--- config.mk ---
export PLATFORM = asap7
export DESIGN_NAME = cfg_scan_loader
export DESIGN_NICKNAME = d
export VERILOG_FILES = /design/src/rtl/cfg_pkg.sv /design/src/rtl/crc8_serial.sv /design/src/rtl/cfg_scan_loader.sv
export SDC_FILE = /design/constraint.sdc
export NUM_CORES = 1
export LEC_CHECK = 0
export ABC_AREA = 1
export BUFFER_PORTS_ARGS = -buffer_cell BUFx4_ASAP7_75t_R
export CORE_UTILIZATION = 45
export CORNER = TC
export CTS_BUF_LIST = BUFx8_ASAP7_75t_R
export DETAILED_ROUTE_END_ITERATION = 12
export GPL_ROUTABILITY_DRIVEN = 0
export PLACE_DENSITY = 0.64
export REMOVE_ABC_BUFFERS = 1
export SYNTH_ARGS = -nofsm -noshare
export SYNTH_HDL_FRONTEND = slang
export SYNTH_SLANG_ARGS = --single-unit
--- constraint.sdc ---
# times in ps, capacitances in fF
create_clock -name scan_clk -period 315 [get_ports scan_clk]
set_clock_uncertainty 10 [all_clocks]
set_input_delay 94.5 -clock scan_clk [delete_from_list [all_inputs] [get_ports scan_clk]]
set_output_delay 94.5 -clock scan_clk [all_outputs]
set_load 2 [all_outputs]
--- src/rtl/cfg_pkg.sv ---
// Shared types and helpers for the configuration scan-chain loader and its
// CRC-8 checkers.
package cfg_pkg;

  typedef enum logic [1:0] {
    IDLE  = 2'd0,
    SHIFT = 2'd1,
    CRC   = 2'd2,
    DONE  = 2'd3
  } state_e;

  localparam logic [7:0] CRC8_POLY = 8'h07;
  localparam logic [7:0] CRC8_INIT = 8'h00;

  function automatic int calc_words(input int chain_len, input int word_width);
    return (chain_len + word_width - 1) / word_width;
  endfunction

  function automatic logic [7:0] crc8_step(input logic [7:0] crc, input logic bit_in);
    logic fb;
    fb = crc[7] ^ bit_in;
    return {crc[6:0], 1'b0} ^ (fb ? CRC8_POLY : 8'h00);
  endfunction

endpackage

--- src/rtl/crc8_serial.sv ---
// Bit-serial CRC-8 (poly 0x07): one step per valid bit.
// The clear input has priority over bit_valid and reloads CRC8_INIT.
module crc8_serial
  import cfg_pkg::*;
(
  input  logic       clk,
  input  logic       clear,
  input  logic       bit_valid,
  input  logic       bit_in,
  output logic [7:0] crc
);

  logic [7:0] crc_q;
  logic [7:0] crc_d;

  always_comb begin
    crc_d = crc_q;
    if (clear) begin
      crc_d = CRC8_INIT;
    end else if (bit_valid) begin
      crc_d = crc8_step(crc_q, bit_in);
    end
  end

  always_ff @(posedge clk) begin
    crc_q <= crc_d;
  end

  assign crc = crc_q;

endmodule

--- src/rtl/cfg_scan_loader.sv ---
// Serializes configuration words onto the CLB scan chain, then checks a CRC-8 trailer.
// States: IDLE wait start | SHIFT serialize words | CRC await trailer | DONE report result.
module cfg_scan_loader
  import cfg_pkg::*;
#(
  parameter int CHAIN_LEN  = 29,
  parameter int WORD_WIDTH = 8,
  parameter int CNT_WIDTH  = 16
)
(
  input  logic                  scan_clk,
  input  logic                  reset,
  input  logic                  start,
  input  logic [WORD_WIDTH-1:0] cfg_data,
  input  logic                  cfg_valid,
  output logic                  cfg_ready,
  output logic                  scan_data,
  output logic                  scan_en,
  output logic                  busy,
  output logic                  done,
  output logic                  crc_err,
  output logic [CNT_WIDTH-1:0]  bit_count
);

  localparam int WORDS     = calc_words(CHAIN_LEN, WORD_WIDTH);
  localparam int LAST_BITS = CHAIN_LEN - (WORDS - 1) * WORD_WIDTH;
  localparam int IDX_W     = $clog2(WORD_WIDTH + 1);
  localparam int WC_W      = $clog2(WORDS + 1);

  localparam logic [IDX_W-1:0]     FULL_BITS_W   = IDX_W'(WORD_WIDTH);
  localparam logic [IDX_W-1:0]     LAST_BITS_W   = IDX_W'(LAST_BITS);
  localparam logic [WC_W-1:0]      WORDS_W       = WC_W'(WORDS);
  localparam logic [WC_W-1:0]      LAST_WORD_IDX = WC_W'(WORDS - 1);
  localparam logic [CNT_WIDTH-1:0] LAST_BIT_CNT  = CNT_WIDTH'(CHAIN_LEN - 1);

  state_e                state_q,     state_d;
  logic [WORD_WIDTH-1:0] buf_q,       buf_d;
  logic [IDX_W-1:0]      bits_left_q, bits_left_d;
  logic [WC_W-1:0]       words_q,     words_d;
  logic [CNT_WIDTH-1:0]  bit_count_q, bit_count_d;
  logic                  scan_en_q,   scan_en_d;
  logic                  busy_q,      busy_d;
  logic                  done_q,      done_d;
  logic                  crc_err_q,   crc_err_d;

  logic       ready_c;
  logic       shift_now;
  logic       load_clear;
  logic       crc_bit_valid;
  logic [7:0] crc_val;

  crc8_serial u_crc (
    .clk       (scan_clk),
    .clear     (reset | load_clear),
    .bit_valid (crc_bit_valid),
    .bit_in    (buf_q[0]),
    .crc       (crc_val)
  );

  always_comb begin
    state_d       = state_q;
    buf_d         = buf_q;
    bits_left_d   = bits_left_q;
    words_d       = words_q;
    bit_count_d   = bit_count_q;
    done_d        = done_q;
    crc_err_d     = crc_err_q;
    ready_c       = 1'b0;
    load_clear    = 1'b0;
    crc_bit_valid = 1'b0;
    shift_now     = (bits_left_q != '0);

    case (state_q)
      IDLE, DONE: begin
        if (start) begin
          state_d     = SHIFT;
          buf_d       = '0;
          bits_left_d = '0;
          words_d     = '0;
          bit_count_d = '0;
          done_d      = 1'b0;
          crc_err_d   = 1'b0;
          load_clear  = 1'b1;
        end
      end
      SHIFT: begin
        ready_c = (words_q < WORDS_W) && (bits_left_q <= IDX_W'(1));
        if (shift_now) begin
          crc_bit_valid = 1'b1;
          bit_count_d   = bit_count_q + 1'b1;
          bits_left_d   = bits_left_q - 1'b1;
          // Clearing an emptied buffer keeps scan_data low and drops the unused
          // upper bits of the final word.
          buf_d         = (bits_left_q == IDX_W'(1)) ? '0 : (buf_q >> 1);
        end
        if (cfg_valid && ready_c) begin
          buf_d       = cfg_data;
          bits_left_d = (words_q == LAST_WORD_IDX) ? LAST_BITS_W : FULL_BITS_W;
          words_d     = words_q + 1'b1;
        end
        if (shift_now && (bit_count_q == LAST_BIT_CNT)) begin
          state_d = CRC;
        end
      end
      CRC: begin
        ready_c = 1'b1;
        if (cfg_valid) begin
          crc_err_d = (cfg_data[7:0] != crc_val);
          done_d    = 1'b1;
          state_d   = DONE;
        end
      end
      default: state_d = IDLE;
    endcase

    scan_en_d = (bits_left_d != '0);
    busy_d    = (state_d == SHIFT) || (state_d == CRC);
  end

  always_ff @(posedge scan_clk) begin
    if (reset) begin
      state_q     <= IDLE;
      buf_q       <= '0;
      bits_left_q <= '0;
      words_q     <= '0;
      bit_count_q <= '0;
      scan_en_q   <= 1'b0;
      busy_q      <= 1'b0;
      done_q      <= 1'b0;
      crc_err_q   <= 1'b0;
    end else begin
      state_q     <= state_d;
      buf_q       <= buf_d;
      bits_left_q <= bits_left_d;
      words_q     <= words_d;
      bit_count_q <= bit_count_d;
      scan_en_q   <= scan_en_d;
      busy_q      <= busy_d;
      done_q      <= done_d;
      crc_err_q   <= crc_err_d;
    end
  end

  assign cfg_ready = ready_c;
  assign scan_data = buf_q[0];
  assign scan_en   = scan_en_q;
  assign busy      = busy_q;
  assign done      = done_q;
  assign crc_err   = crc_err_q;
  assign bit_count = bit_count_q;

endmodule

**Word level (Yosys, flattened, before mapping)**

Cells that the tools add are included.

- Logic and storage cells: 77
- Output and inout port bits: 22
- Latch bits: 0
- Flip-flop bits (word level): 45
- ROM bits: 0
- RAM bits: 0
- Input port bits: 12
- Memories kept: 0

- Shifts and indexed selects: 0
- Div/mod/pow operators: 0
- $lt $le $gt $ge: 2
- Add/sub/neg operators: 3
- $mul: 0
- Equality and inequality tests: 14
- Bitwise gates (word level): 3
- Reductions and logical operators: 14
- Muxes and demuxes: 31

Operators with widths:

| cell | count |
|---|---|
| 16-bit 2-to-1 mux | 2 |
| 16-bit case mux with 2 select lines | 1 |
| 8-bit 2-to-1 mux | 3 |
| 16-bit by 1-bit adder with 16-bit output, second input constant | 1 |
| 16-bit by 5-bit == test with 1-bit output, second input constant | 1 |
| 4-bit 2-to-1 mux | 4 |
| 8-bit case mux with 2 select lines | 1 |
| 3-bit AND reduction | 4 |
| 3-bit 2-to-1 mux | 3 |
| 2-bit inequality test, second input constant | 4 |
| 8-bit inequality test | 1 |
| 4-bit case mux with 2 select lines | 1 |
| 4-bit nonzero test | 2 |
| 8-bit XOR | 1 |
| 1-bit 2-to-1 mux | 7 |
| 7-bit 2-to-1 mux | 1 |
| 2-bit == test, second input constant | 3 |
| 2-bit 2-to-1 mux | 3 |
| 1-bit case mux with 2 select lines | 3 |
| 2-bit case mux with 3 select lines | 1 |
| 3-bit case mux with 2 select lines | 1 |
| 2-bit by 1-bit == test with 1-bit output, second input constant | 2 |
| 4-bit by 1-bit == test with 1-bit output, second input constant | 1 |
| 4-bit by 1-bit less-or-equal comparator with 1-bit output, second input constant | 1 |
| other kinds (12) | 15 |

**Longest topological paths before layout**

Gate-level depths: netlist (run 1).

- Word-level depth: 6
- Mapped depth: 10
- Mapped depth without buffers: 9

**Modules after synthesis**

Synthesis (run 1) repeated with hierarchy kept, for this count alone.

- Cell total of the unflattened synthesis: 333
- Area, all modules: 40.970 sq um

By module, submodules not included:

| module | cells an instance | seq. area each (sq um) | instances | area an instance (sq um) |
|---|---|---|---|---|
| cfg_scan_loader | 284 | 10.789 | 1 | 34.394 |
| crc8_serial | 49 | 2.333 | 1 | 6.576 |

**Worst setup path after synthesis (run 1)**

No wires, ideal clock.

- Path type: input to register
- Start: in cfg_valid
- End: reg buf_q[0]
- Buffers on the path: 1
- Data required time: 283.5 ps
- Path slack: 7.5 ps
- Arrival time: 276.0 ps
- Stages: 6
- Setup time: 21.5 ps
- Cells stage by stage: BUFx2 AND3x1 NAND2x1 NAND2x1 OAI21x1 AOI21x1

- Word-level cells in the longest chain between the ends: 3
- Elaborated cells on any way between the ends: 5
- Those cells by class: eq/ne: 1; mux: 2; reduce/logical: 2

RTL lines:

| element | line | source |
|---|---|---|
| start, declared | cfg_scan_loader.sv:15 | `input logic cfg_valid,` |
| 1-bit logical AND (*) | cfg_scan_loader.sv:96 | `if (cfg_valid && ready_c) begin` |
| 3-bit inequality test (no line) / 8-bit 2-to-1 mux (equally long branches) | n/a |  |
| 3-bit AND reduction (no line) / 8-bit case mux with 2 select lines (equally long branches) | n/a |  |
| end signal, assigned | cfg_scan_loader.sv:133 | `buf_q <= buf_d;` |
| end, declared | cfg_scan_loader.sv:37 | `logic [WORD_WIDTH-1:0] buf_q, buf_d;` |

Every way passes the cells marked *; elsewhere a longest branch is shown, timed or not.
A chain may end at the register's enable or synchronous reset.

**Final worst setup path (run 1)**

- Start: reg state_q[0]
- End: out cfg_ready

- Word-level cells in the longest chain between the ends: 2
- Elaborated cells on any way between the ends: 3
- Those cells by class: eq/ne: 2; mux: 1

RTL lines:

| element | line | source |
|---|---|---|
| start, declared | cfg_scan_loader.sv:36 | `state_e state_q, state_d;` |
| start signal, assigned | cfg_scan_loader.sv:132 | `state_q <= state_d;` |
| 2-bit == test / 2-bit by 1-bit == test with 1-bit output (equally long branches) | cfg_scan_loader.sv:73 | `case (state_q)` |
| 1-bit case mux with 2 select lines (*) | cfg_scan_loader.sv:73 |  |
| end, declared | cfg_scan_loader.sv:16 | `output logic cfg_ready,` |

Marked as above.

==> results.json, run 1 <==
{
  "outcome": "complete, no violations",
  "syn_inst": 315,
  "critPathMaxStageDelay_ps": 68,
  "critPathBufInv": 2,
  "portBuffers": 33,
  "drt_wl_total_um": 688,
  "fmax_mhz": 3250,
  "path_cells": "INVx2 -> NOR2x1 -> AO21x1 -> BUFx4",
  "cts_tree": "done",
  "p_total_mw": 0.389,
  "ys_ff_latch": 45,
  "grt_max_degree": 16,
  "drv_slew": 0,
  "yosys-top-cells-count": "50 x INVx1, 45 x DFFHQNx1, 35 x NAND2x1, 29 x AOI21x1, 27 x NOR2x1",
  "hold_class": "reg -> reg",
  "design_area_sq_um": 46.1,
  "critPathMaxFanout": 3,
  "grt_pass1_vias": 2619,
  "rsz0062_at_grt": "false",
  "synth_top_area_share_pct": 34.1,
  "num_vias": 2569,
  "dp.cells": 417,
  "timing.max_cap.violations": 0,
  "cts.reportedPaths.clkPinSlew_ps": 18,
  "power-per-cell-area_mw_per_mm2": 8430,
  "post-route-period-util_pct": 97.8,
  "timing_worst_setup_path_type": "reg -> out",
  "yosys.area.top_type": "DFFHQNx1",
  "cp_data_required_time_ps": 211,
  "worstPathArrival_ps": 204,
  "stdcell_count": 434,
  "max_slew_margin_pct": 73.7,
  "ioPinCount": 34,
  "firstDrtPassIters": 4,
  "synth_most_common_cell": "INVx1",
  "syn_area_sq_um": 38.4,
  "worst_pin_slew_ps": 84.1,
  "grtUsageTotal_pct": 7.11,
  "grt_overflow": 0,
  "synthArstFlopShare_pct": 0,
  "first_iter_violations": 54,
  "peakVddDrop_mv": 2.66,
  "synthTopCellsByArea": "DFFHQNx1 34%, AOI21x1 8.8%, NAND2x1 8.0%, NOR2x1 6.1%, INVx1 5.7%",
  "clock_latency_ps": 49,
  "die_w_um": 11.2,
  "seq_area_frac_synth_pct": 34.1,
  "avgSynthCellArea_sq_um": 0.122,
  "start_util_pct": 47.0,
  "die_height_um": 11.2,
  "wire_per_inst_um": 1.59,
  "place_area_sq_um": 44.0,
  "ys_types": 25,
  "ys_warn_count": 1,
  "finalHoldViolations": 0,
  "nets": 379,
  "routed_via_density": 5.92,
  "dp_hpwl_um": 545,
  "final_antenna_net_count": 0,
  "ctsHoldBuffers": 0,
  "cp-start-kind": "register",
  "core_sq_um": 81.8,
  "layout-drive-gt1-share_pct": 29.1,
  "finalSetupViolations": 0,
  "clock_sinks": 45,
  "row_count": 33,
  "cp_top_family": "flip-flops",
  "area_delta_synth_final_pct": 20.0,
  "die_area_sq_um": 126,
  "clock_path_buffers": 2,
  "htreeDepth": 2,
  "drcViolationCount": 0,
  "cts_buffers": 5,
  "diodes": 0,
  "cts_root_buf": "BUFx8",
  "ys.flop_type": "DFFHQNx1",
  "grt_pass1_wl_um": 1160,
  "post-route-min-period_ps": 308,
  "crit_path_end_kind": "output port",
  "crit_slowest_cell": "DFFHQNx1",
  "power_leakage_nw": 42.9
}
[routing by layer]
metal  vias to the layer above  track usage (%)  routed length [um]
M1                        1115                -                   -
M2                        1353             16.7                 308
M3                          75             14.0                 321
M4                          26             2.00                  35
M5                           0             1.94                  23
M6                           0                0                   0
M7                           -                0                   0
[layout by cell type (no fill, tap or decap), types with 5 or more instances in the layout]
master	instances
OAI21x1	14
AND3x1	24
INVx1	49
BUFx8	5
NOR3x1	5
OA211x2	6
NOR2x1	27
BUFx3	19
DFFHQNx1	45
NAND2x1	35
OA21x2	5
NAND3x1	11
AND2x2	13
XOR2x2	7
BUFx4	33
AO21x1	14
AOI21x1	29
XNOR2x2	5
[path summary, 6_finish.rpt]
kind | cells past startpoint | slack [ps] | startpoint | to
setup / recovery | 4 | 7 | state_q[0] | cfg_ready
hold / removal | 1 | 42 | done | done
setup reg to reg | 9 | 14 | bits_left_q[1] | buf_q[2]
hold reg to reg | 1 | 42 | done | done
[registers in the layout, indices dropped and copies added (netlist names)]
register / cells
done: 1
scan_en: 1
state_q: 2
busy: 1
u_crc.crc: 8
bit_count: 16
words_q: 3
crc_err: 1
bits_left_q: 4
buf_q: 8
[stage by stage]
step | setup WS, ps | hold slack (ps) | TNS, ps | utilization (%)
after global routing | 0.00171 | 43.0 | 0 | 56.4
after global placement | 10.4 | 41.7 | 0 | 53.9
after CTS | 1.32 | 41.9 | 0 | 56.1
final | 6.99 | 41.5 | 0 | 56.4
after floorplan | -30.7 | 40.5 | -212 | -
after detailed placement | 7.10 | 41.8 | 0 | 53.9
[worst reg2reg max path, stage delays in order (launching register included)]
cell and delay (ps):
DFFHQNx1 55, BUFx3 27, NAND2x1 23, INVx1 18
AO21x1 35, BUFx3 37, NAND2x1 20, BUFx3 32
OAI21x1 18, AOI21x1 14
[area by class of cell]
class,count,area [sq um]
Timing Repair Buffer,52,5.03
Tap cell,66,1.92
Sequential cell,45,13.1
Clock inverter,3,0.262
Fill cell,453,35.7
Multi-Input combinational cell,210,22.5
Inverter,53,2.39
Clock buffer,5,0.875
[logic make-up after synthesis]
family,Yosys count,synth area share [%]
compound gates,71,20.8
xor+xnor,12,5.01
buf+inv,60,7.63
flops,45,34.1
simple gates,127,32.5
[power by group]
part	total [mW]	switching, mW	internal (mW)
Clock	0.122	0.0624	0.0591
Combinational	0.0838	0.0467	0.0370
Sequential	0.183	0.00475	0.179
[what timing repair did]
item / 4_1_cts / 5_1_grt
pin swaps: 1 / 3
cloned: 0 / 0
resized for setup: 3 / 0
endpoints found under the setup margin: 1 / 1
setup buffers: 7 / 2
(Power assumes the default switching activity.)
==> inputs of run 2 (changes only) <==
- CELL_PAD_IN_SITES_DETAIL_PLACEMENT: default -> 0
- CELL_PAD_IN_SITES_GLOBAL_PLACEMENT: default -> 1
- PLACE_DENSITY: 0.64 -> 0.78
==> run 2 against run 1 <==
Net effect:
- via count rose by 3.3%
- die area did not move
- total power fell by 0.83%
- routed wire length rose by 5.4%
- fmax rose by 0.66%
- clock-buffer cell count did not move
- cell count rose by 0.23%
- core utilization rose by 0.089 points
- largest cell class unchanged
- highest routed layer unchanged
==> results.json, run 2 (same netlist as run 1, synthesis figures left out) <==
{
  "cp_top_family": "flip-flops",
  "post-route-min-period_ps": 306,
  "cts.reportedPaths.clkPinSlew_ps": 17,
  "cp.depth": 4,
  "ioPinCount": 34,
  "reg2reg_depth": 9,
  "timing_worst_setup_path_type": "reg -> out",
  "crit_slowest_cell": "DFFHQNx1",
  "drt_wl_total_um": 725,
  "final_common_cell": "INVx1",
  "grt_pass1_wl_um": 1190,
  "dp.cells": 417,
  "cp_data_required_time_ps": 211,
  "core_sq_um": 81.8,
  "grt_max_degree": 16,
  "die_height_um": 11.2,
  "stdcell_count": 435,
  "grt_pass1_vias": 2583,
  "critPathBufInv": 2,
  "cp-start-kind": "register",
  "power-per-cell-area_mw_per_mm2": 8350,
  "layout-drive-gt1-share_pct": 29.3,
  "grt_overflow": 0,
  "rsz0062_at_grt": "false",
  "finalHoldViolations": 0,
  "critPathMaxStageDelay_ps": 68,
  "cts_tree": "done",
  "worst_pin_slew_ps": 91.8,
  "hold_depth": 1,
  "worstPathArrival_ps": 202,
  "hold_class": "reg -> reg",
  "fmax_mhz": 3270,
  "p_total_mw": 0.385,
  "power_leakage_nw": 43.1,
  "cts_root_buf": "BUFx8",
  "finalSetupViolations": 0,
  "peakVddDrop_mv": 2.27,
  "layout_common_cells": "49 x INVx1, 45 x DFFHQNx1, 35 x NAND2x1",
  "nets": 380,
  "row_count": 33,
  "critPathMaxFanout": 3,
  "cts_buffers": 5,
  "clock_latency_ps": 50,
  "htreeDepth": 2,
  "dp_hpwl_um": 560,
  "num_vias": 2655,
  "drcViolationCount": 0,
  "clock_path_buffers": 2,
  "first_iter_violations": 55,
  "timing.max_cap.violations": 0,
  "wire_per_inst_um": 1.67,
  "max_slew_margin_pct": 71.3,
  "largest_reg_flops": 16,
  "crit_path_end_kind": "output port",
  "start_util_pct": 47.0,
  "ctsHoldBuffers": 0,
  "routed_via_density": 6.10,
  "clock_sinks": 45,
  "path_cells": "INVx2 -> NOR2x1 -> AO21x1 -> BUFx4f",
  "final_antenna_net_count": 0,
  "grtUsageTotal_pct": 7.41,
  "outcome": "complete, no violations",
  "setup-tns-final_ps": 0,
  "post-route-util_pct": 56.5,
  "die_w_um": 11.2,
  "die_area_sq_um": 126,
  "diodes": 0,
  "portBuffers": 33,
  "post-route-period-util_pct": 97.1,
  "area_delta_synth_final_pct": 20.1,
  "drv_slew": 0,
  "firstDrtPassIters": 4
}
==> run 2: path summary, 6_finish.rpt <==
path,end,from,slack (ps)
worst max-delay path,cfg_ready,state_q[0],9
worst min-delay path,done,done,42
worst max register to register,buf_q[5],bits_left_q[1],18
worst min register to register,done,done,42
==> run 2: timing repair <==
action	in CTS	in global routing
setup endpoints to repair	1	4
endpoints found under the hold margin	0	0
setup buffers	5	5
pin swaps	1	3
resized for setup	3	2
==> run 2: final cells by class <==
cell class	instances	area [sq um]
clock buffers	5	0.875
clock inverters	3	0.204
fillers	455	35.6
inverters	53	2.39
multi-input cells	210	22.5
flip-flops and latches	45	13.1
well taps	66	1.92
repair buffers	53	5.16
==> run 2: through the flow <==
stage	hold slack [ps]	worst slack, ps	cell area [sq um]
6_report	42.0	9.00	46.2
5_1_grt	46.1	0.582	46.2
2_1_floorplan	40.5	-30.7	37.9
3_3_place_gp	41.9	10.3	44.0
4_1_cts	42.6	0.564	45.7
3_5_place_dp	42.5	6.52	44.0
==> run 2: power breakdown <==
| part | switching (mW) | internal (mW) | total, mW |
|---|---|---|---|
| sequential | 0.00481 | 0.179 | 0.183 |
| combinational | 0.0472 | 0.0370 | 0.0842 |
| clock | 0.0601 | 0.0576 | 0.118 |
| total | 0.112 | 0.273 | 0.385 |
==> run 2: per-layer routing <==
| layer | routed length, um | GRT usage (%) | share of wire, % |
|---|---|---|---|
| M4 | 42 | 1.81 | 5.8 |
| M5 | 22 | 2.25 | 3.0 |
| M6 | 0 | 0 | 0 |
| M3 | 352 | 14.6 | 49 |
| M2 | 308 | 17.4 | 42 |
| M7 | 0 | 0 | 0 |
==> run 2: worst register-to-register path: stages, from the launching register on <==
cell,delay [ps]
DFFHQNx1,54
BUFx3,27
NAND2x1,23
INVx1,18
AO21x1,36
BUFx4f,35
NAND2x1,18
BUFx3,31
OAI21x1,18
AOI21x1,14
